==> src/rtl/period_gen.sv <==
// period_gen: programmable 50%-duty square-wave generator, continuous or burst.
// in: clk rst(sync,low) en burst_start burst_len load half_period; out: test edge_strb busy period_cnt cfg_err
module period_gen #(
  parameter int CNT_W        = 16,
  parameter int DEFAULT_HALF = 10,
  parameter int PCNT_W       = 16
) (
  input  logic              clk,
  input  logic              rst,
  input  logic              en,
  input  logic              burst_start,
  input  logic [PCNT_W-1:0] burst_len,
  input  logic              load,
  input  logic [CNT_W-1:0]  half_period,
  output logic              test,
  output logic              edge_strb,
  output logic              busy,
  output logic [PCNT_W-1:0] period_cnt,
  output logic              cfg_err
);

  typedef enum logic [1:0] {
    IDLE,
    RUN,
    BURST
  } state_t;

  localparam logic [CNT_W-1:0]  C1  = CNT_W'(1);
  localparam logic [PCNT_W-1:0] P1  = PCNT_W'(1);
  localparam logic [CNT_W-1:0]  DEF = CNT_W'(DEFAULT_HALF);

  state_t            state, state_n;
  logic [CNT_W-1:0]  shadow, shadow_n;
  logic [CNT_W-1:0]  active, active_n;
  logic [CNT_W-1:0]  cnt, cnt_n;
  logic [PCNT_W-1:0] remaining, rem_n;
  logic [PCNT_W-1:0] pcnt_n;
  logic              test_n, edge_n, cfg_n, busy_n;
  logic              start;

  always_comb begin
    state_n  = state;
    shadow_n = shadow;
    active_n = active;
    cnt_n    = cnt;
    rem_n    = remaining;
    pcnt_n   = period_cnt;
    test_n   = test;
    edge_n   = 1'b0;
    cfg_n    = 1'b0;
    start    = 1'b0;

    if (load) begin
      if (half_period != '0) shadow_n = half_period;
      else                   cfg_n    = 1'b1;
    end

    unique case (state)
      IDLE: begin
        test_n = 1'b0;
        if (burst_start) begin
          if (burst_len != '0) begin
            rem_n   = burst_len - P1;
            start   = 1'b1;
            state_n = BURST;
          end else begin
            cfg_n = 1'b1;
          end
        end else if (en) begin
          start   = 1'b1;
          state_n = RUN;
        end
      end
      RUN, BURST: begin
        if (cnt != '0) begin
          cnt_n = cnt - C1;
        end else if (test) begin
          test_n = 1'b0;
          cnt_n  = active - C1;
        end else if (state == RUN) begin
          // period end: en is only looked at here
          if (en) start   = 1'b1;
          else    state_n = IDLE;
        end else if (remaining != '0) begin
          rem_n = remaining - P1;
          start = 1'b1;
        end else begin
          state_n = IDLE;
        end
      end
      default: state_n = IDLE;
    endcase

    // shadow is sampled pre-edge, so a same-cycle load waits a period
    if (start) begin
      active_n = shadow;
      cnt_n    = shadow - C1;
      test_n   = 1'b1;
      edge_n   = 1'b1;
      pcnt_n   = period_cnt + P1;
    end

    busy_n = (state_n != IDLE);
  end

  always_ff @(posedge clk) begin
    if (!rst) begin
      state      <= IDLE;
      shadow     <= DEF;
      active     <= DEF;
      cnt        <= '0;
      remaining  <= '0;
      period_cnt <= '0;
      test       <= 1'b0;
      edge_strb  <= 1'b0;
      busy       <= 1'b0;
      cfg_err    <= 1'b0;
    end else begin
      state      <= state_n;
      shadow     <= shadow_n;
      active     <= active_n;
      cnt        <= cnt_n;
      remaining  <= rem_n;
      period_cnt <= pcnt_n;
      test       <= test_n;
      edge_strb  <= edge_n;
      busy       <= busy_n;
      cfg_err    <= cfg_n;
    end
  end

endmodule

==> config.mk <==
export PLATFORM = asap7
export DESIGN_NAME = period_gen
export DESIGN_NICKNAME = d
export VERILOG_FILES = /design/src/rtl/period_gen.sv
export SDC_FILE = /design/constraint.sdc
export NUM_CORES = 1
export LEC_CHECK = 0
export BUFFER_PORTS_ARGS = -buffer_cell BUFx2_ASAP7_75t_R
export CELL_PAD_IN_SITES_DETAIL_PLACEMENT = 1
export CELL_PAD_IN_SITES_GLOBAL_PLACEMENT = 2
export CORE_MARGIN = 0.5
export CORE_UTILIZATION = 42
export CORNER = BC
export DETAILED_ROUTE_END_ITERATION = 7
export GPL_TIMING_DRIVEN = 0
export PLACE_DENSITY_LB_ADDON = 0.05
export SYNTH_ARGS = -nofsm -noshare
export SYNTH_HDL_FRONTEND = slang
export SYNTH_SLANG_ARGS = --single-unit
==> constraint.sdc <==
# times in ps, capacitances in fF
create_clock -name clk -period 542 [get_ports clk]
set_clock_uncertainty 20 [all_clocks]
set_input_delay 108.4 -clock clk [delete_from_list [all_inputs] [get_ports clk]]
set_output_delay 108.4 -clock clk [all_outputs]
set_load 2 [all_outputs]
Word-level counts from Yosys, hierarchy flattened:

Index checks and enable logic that the tools add are counted.

* input bits: 37
* word-level logic and storage cells: 77
* RAM bits: 0
* memories kept: 0
* register bits: 86
* latch bits: 0
* output and inout port bits: 20
* bits in read-only memories: 0

* divide/modulo/power cells: 0
* shifts and indexed selects: 0
* add/subtract/negate cells: 6
* muxes and demuxes: 37
* $lt $le $gt $ge: 0
* eq/ne operators: 9
* $mul: 0
* bitwise logic cells: 0
* reductions and logical operators: 15

Operator list (count)
* 16-bit 2-to-1 mux: 10
* 16-bit by 1-bit subtractor with 16-bit output (second input constant): 5
* 16-bit nonzero test: 4
* 16-bit case mux with 2 select lines: 1
* 16-bit by 1-bit adder with 16-bit output (second input constant): 1
* 2-bit 2-to-1 mux: 8
* 1-bit 2-to-1 mux: 15
* 2-bit inequality test (second input constant): 6
* 7-bit AND reduction: 1
* 2-bit AND reduction: 3
* 2-bit nonzero test: 3
* 3-bit nonzero test: 2
* 1-bit case mux with 2 select lines: 2
* 2-bit case mux with 2 select lines: 1
* 3-bit inequality test (second input constant): 1
* 2-bit by 1-bit equality test with 1-bit output (second input constant): 1
* 2-bit equality test (second input constant): 1
* 2-bit zero test: 1
* 2-bit OR reduction: 1

Logic depth before layout (Yosys ltp):

* depth after elaboration: 8
* gate-level depth with buffers: 12
* mapped depth without buffers: 9

Worst setup path after synthesis:

OpenSTA, ideal clock, no wires.

* kind: in2reg
* start: input port burst_len[4]
* end: register cnt[14]
* setup time: 15.2 ps
* stages on the path: 11
* data arrival time: 383.7 ps
* setup slack: 123.2 ps
* required time: 506.8 ps
* buffers on the path: 2
* cell sequence: OR4x1 -> OR5x1 -> OA21x2 -> BUFx3 -> AO211x2 -> BUFx3 -> OR5x1 -> AOI22x1 -> AND5x1 -> AND4x1 -> OA31x2

* cells in the longest elaborated chain, start to end: 6
* elaborated cells between the ends (all ways): 8
* classes of those cells: 4 x mux; 4 x reduce/logical

RTL lines
* start: declaration: RTL line 12 `input logic [PCNT_W-1:0] burst_len,`
* 16-bit nonzero test (*): RTL line 62 `if (burst_len != '0) begin`
* 1-bit 2-to-1 mux (*): RTL line 62
* 1-bit 2-to-1 mux (*): RTL line 61 `if (burst_start) begin`
* 1-bit case mux with 2 select lines (*): RTL line 58 `unique case (state)`
* 3-bit nonzero test (no source line) / 2-bit nonzero test (equally long branches)
* 2-bit AND reduction (no source line)
* end signal: assignment: RTL line 122 `cnt <= cnt_n;`
* end: declaration: RTL line 35 `logic [CNT_W-1:0] cnt, cnt_n;`

Mark *: on every way between the ends. The rest lies on a longest branch, timed or not.
A chain may end at the register's enable or synchronous reset.

Worst setup path after layout:

* start: input port burst_len[0]
* end: register cnt[14]

Same word-level chain as after synthesis.

==> impl_metrics.xml <==
<?xml version="1.0" encoding="UTF-8"?>
<metrics>
  <group name="pwr">
    <metric name="ir_drop_worst_vdd" unit="mV">2.27</metric>
    <metric name="internal-power" unit="mW">0.569</metric>
    <metric name="clock_power_share" unit="%">20.2</metric>
    <metric name="power_per_cell_area" unit="nW/µm²">11200</metric>
    <metric name="net-switching-power" unit="mW">0.337</metric>
    <metric name="total_leakage_power" unit="nW">48.4</metric>
    <metric name="pwr-share-seq" unit="%">37.0</metric>
    <metric name="power.share.switching" unit="%">37.2</metric>
    <metric name="share_comb_of_total_power" unit="%">42.8</metric>
    <metric name="finalPower" unit="mW">0.906</metric>
  </group>
  <group name="global_route">
    <metric name="grtUsageTotal" unit="%">11.1</metric>
    <metric name="vias_in_the_first_global_route" unit="">5244</metric>
    <metric name="globalRoute.totalOverflow" unit="">0</metric>
    <metric name="grt_start_max_net_pins" unit="">16</metric>
    <metric name="wire_length_of_the_first_global_routing_pass" unit="mm">2.72</metric>
  </group>
  <group name="worst_setup_path">
    <metric name="ff2ff_setup_slack" unit="ps">154</metric>
    <metric name="endpoint_kind" unit="">flip-flop</metric>
    <metric name="r2r_end" unit="">period_cnt[14]</metric>
    <metric name="r2r-start" unit="">cnt[7]</metric>
    <metric name="worst_path_largest_cell_delay" unit="ps">44</metric>
    <metric name="setup.worst_path.start_class" unit="">input port</metric>
    <metric name="timing.critical_path.arrival" unit="ps">430</metric>
    <metric name="path_buf_inv" unit="">3</metric>
    <metric name="worst-path-max-fanout" unit="">10</metric>
    <metric name="crit_slowest_cell" unit="">OR5x1_ASAP7_75t_R</metric>
    <metric name="worstPathRequired" unit="ps">564</metric>
    <metric name="cpLargestDelayFamily" unit="">simple AND/OR/NAND/NOR gates</metric>
    <metric name="crit_path_cell_trace" unit="">BUFx2 &gt; OR4x1 &gt; OR5x1 &gt; OA21x2 &gt; BUFx3 &gt; AO211x2 &gt; BUFx3 &gt; OR5x1 &gt; AOI22x1 &gt; AND5x1 &gt; AND4x1 &gt; OA31x2</metric>
    <metric name="critPathKind" unit="">input port to flip-flop</metric>
    <metric name="r2r_cells" unit="">9</metric>
  </group>
  <group name="sta">
    <metric name="timing_limited_maximum_frequency" unit="MHz">2450</metric>
    <metric name="fin_crit" unit="ps">409</metric>
    <metric name="final_max_slew_viol_count" unit="">0</metric>
    <metric name="worst_slew_pin_slew" unit="ps">94.1</metric>
    <metric name="timing.final.hold_violations" unit="">0</metric>
    <metric name="timing.max_slew.rel_slack" unit="%">70.6</metric>
    <metric name="setup_repair_after_global_routing_missed_its_margin" unit="">false</metric>
    <metric name="setup_viol" unit="">0</metric>
    <metric name="post-route-period-util" unit="%">75.4</metric>
    <metric name="setup_tns" unit="ps">0</metric>
  </group>
  <group name="clock_tree">
    <metric name="cts_h_tree_depth" unit="">3</metric>
    <metric name="ctsResizeCount" unit="">0</metric>
    <metric name="clk_pin_slew_worst_paths" unit="ps">22</metric>
    <metric name="setup_fix_bufs_post_cts" unit="">0</metric>
    <metric name="cts-root-buf" unit="">BUFx4_ASAP7_75t_R</metric>
    <metric name="post_cts_hold_buffer_count" unit="">0</metric>
    <metric name="cts_made_buffers" unit="">9</metric>
    <metric name="tritoncts" unit="">done</metric>
    <metric name="cts_sinks" unit="">86</metric>
    <metric name="clockBufferDepth" unit="">2</metric>
    <metric name="worst_skew_pair_later_pin_latency" unit="ps">50</metric>
  </group>
  <group name="worst_hold_path">
    <metric name="timing.hold.worst_endpoint" unit="">active[15]</metric>
    <metric name="hold-path-cell-count" unit="">1</metric>
    <metric name="hp-class" unit="">flip-flop to flip-flop</metric>
    <metric name="hold_path_startpoint" unit="">shadow[15]</metric>
  </group>
  <group name="placement">
    <metric name="post-place-cells" unit="">722</metric>
    <metric name="dp.final_hpwl" unit="mm">1.32</metric>
    <metric name="gpl.final_weighted_congestion" unit="">0.540</metric>
    <metric name="place_area" unit="µm²">78.7</metric>
    <metric name="port-buffer-count" unit="">56</metric>
  </group>
  <group name="status">
    <metric name="outcome" unit="">complete, no violations</metric>
  </group>
  <group name="floorplan">
    <metric name="std_cell_rows" unit="">48</metric>
    <metric name="die-height" unit="µm">14.1</metric>
    <metric name="die_area" unit="µm²">198</metric>
    <metric name="die_width" unit="µm">14.1</metric>
    <metric name="core" unit="µm²">169</metric>
    <metric name="initial_util" unit="%">42.6</metric>
    <metric name="top_level_ports" unit="">57</metric>
  </group>
  <group name="synth">
    <metric name="synth.yosys.warnings" unit="">1</metric>
    <metric name="netlist_area" unit="µm²">71.8</metric>
    <metric name="syn-instance-count" unit="">570</metric>
    <metric name="avgSynthCellArea" unit="µm²">0.126</metric>
    <metric name="ys_types" unit="">33</metric>
    <metric name="synth-main-ff-cell" unit="">DFFHQNx1_ASAP7_75t_R</metric>
    <metric name="synth_sequential_area_ratio" unit="%">34.9</metric>
    <metric name="async_reset_ff_share" unit="%">0</metric>
    <metric name="register_bit_total_from_synthesis" unit="">86</metric>
    <metric name="synth.net_count" unit="">607</metric>
  </group>
  <group name="detailed_routing">
    <metric name="vias_per_cell" unit="">7.45</metric>
    <metric name="drt_pre_antenna_iters" unit="">3</metric>
    <metric name="route.antenna.remaining_nets" unit="">0</metric>
    <metric name="average_wire_per_cell_in_the_routed_design" unit="µm">2.35</metric>
    <metric name="vias" unit="">5497</metric>
    <metric name="drt_iter0_drc" unit="">113</metric>
    <metric name="detail_route.wirelength" unit="mm">1.74</metric>
    <metric name="drcViolationCount" unit="">0</metric>
  </group>
  <group name="layout">
    <metric name="most-common-layout-cells" unit="">BUFx2_ASAP7_75t_R (86), DFFHQNx1_ASAP7_75t_R (86), AO21x1_ASAP7_75t_R (58), NAND2x1_ASAP7_75t_R (53), INVx1_ASAP7_75t_R (50)</metric>
    <metric name="antenna_cells_inserted" unit="">0</metric>
    <metric name="layout-area-overhead-vs-synth" unit="%">12.5</metric>
    <metric name="final_layout_size_suffix_gt1_share" unit="%">35.5</metric>
    <metric name="finalNetCount" unit="">674</metric>
    <metric name="finish.cell_count_without_fillers" unit="">738</metric>
    <metric name="n_fill_cell" unit="">1158</metric>
    <metric name="final_cell_area" unit="µm²">80.8</metric>
  </group>
  <group name="flow_run">
    <metric name="drv.max_cap_violation_count" unit="">0</metric>
  </group>
</metrics>
worst register-to-register path, delay by kind of cell, from the launching register on:
kind             cells  stage delay, ps
AO/OA/AOI/OAI        1              49
flip-flops           1              50
XOR/XNOR             1              25
AND/OR/NAND/NOR      7             236
cell type report:
cell class              count  area, µm²  area share [%]
plain buffers              32       2.36            2.92
clock inverters             4      0.408           0.505
well taps                  96       2.80            3.46
clock buffers              12       1.71            2.11
multi-input cells         402       42.2            52.2
inverters                  50       2.19            2.71
flip-flops and latches     86       25.1            31.0
repair buffers             56       4.08            5.05
worst max-delay path by stage:
stage / startpoint / to / slack (ps) / depth (start not counted)
4_1_cts: burst_len[0] / cnt[14] / 137 / 12
2_1_floorplan: burst_len[4] / cnt[14] / 123 / 11
6_report: burst_len[0] / cnt[14] / 133 / 12
5_1_grt: burst_len[0] / cnt[14] / 131 / 12
3_3_place_gp: burst_len[0] / cnt[14] / 82 / 12
3_5_place_dp: burst_len[0] / cnt[14] / 80 / 12
metrics by stage:
stage / utilization, % / setup slack (ps) / hold slack, ps
floorplan: - / 123 / 18.6
global placement: 46.7 / 81.7 / 20.1
detailed placement: 46.7 / 79.6 / 21.3
CTS: 47.9 / 137 / 18.8
global route: 47.9 / 131 / 22.2
finish: 47.9 / 133 / 18.4
registers in the layout, summed over array words and instances (netlist names):
signal / count
active: 16
cnt: 16
period_cnt: 16
remaining: 16
shadow: 16
state: 2
busy: 1
cfg_err: 1
edge_strb: 1
test: 1
power groups by stage:
| stage | registers (mW) | logic (mW) | clock network, mW |
|---|---|---|---|
| CTS | 0.335 | 0.387 | 0.184 |
| global route | 0.338 | 0.405 | 0.191 |
| floorplan | 0.337 | 0.336 | 0 |
| global placement | 0.344 | 0.381 | 0 |
| finish | 0.335 | 0.388 | 0.183 |
| detailed placement | 0.344 | 0.387 | 0 |
routing by layer:
layer  GRT usage [%]  wire length, µm  vias to the layer above
M3              20.9              801                      275
M6                 0                0                        0
M2              28.6              798                     3017
M4              2.05              103                       36
M5              2.34               32                        0
M7                 0                0                        -
M1                 -                -                     2169
Yosys cell counts (all sizes together), types with 2 or more instances:
| cell type | instances | area share [%] |
|---|---|---|
| XOR2 | 2 | 0.45 |
| OA31 | 2 | 0.61 |
| NAND2 | 53 | 6.5 |
| AND3 | 28 | 3.4 |
| AOI211 | 4 | 0.97 |
| AO21 | 58 | 7.1 |
| NOR3 | 2 | 0.45 |
| AO32 | 3 | 0.49 |
| OAI21 | 12 | 1.9 |
| NAND3 | 4 | 0.89 |
| AND2 | 24 | 2.9 |
| AO221 | 4 | 0.81 |
| OR4 | 9 | 1.3 |
| NOR2 | 23 | 2.8 |
| AO22 | 3 | 0.55 |
| XNOR2 | 17 | 3.8 |
| DFFHQN | 86 | 35 |
| AND5 | 5 | 0.81 |
| AOI21 | 29 | 4.7 |
| OA211 | 49 | 8.0 |
| OR5 | 7 | 1.1 |
| OR3 | 15 | 1.8 |
| AND4 | 15 | 2.1 |
| BUF | 32 | 3.3 |
| OR2 | 8 | 0.97 |
| OA21 | 19 | 2.7 |
| AOI22 | 3 | 0.61 |
| INV | 50 | 3.0 |
kinds of logic after synthesis:
group / Yosys count / synth area share, %
AO/OA/AOI/OAI: 189 / 29.2
XOR/XNOR: 19 / 4.24
adder cells (fa/ha/maj): 1 / 0.183
buffers and inverters: 82 / 6.33
flip-flops: 86 / 34.9
AND/OR/NAND/NOR: 193 / 25.1
(Power assumes the default switching activity.)
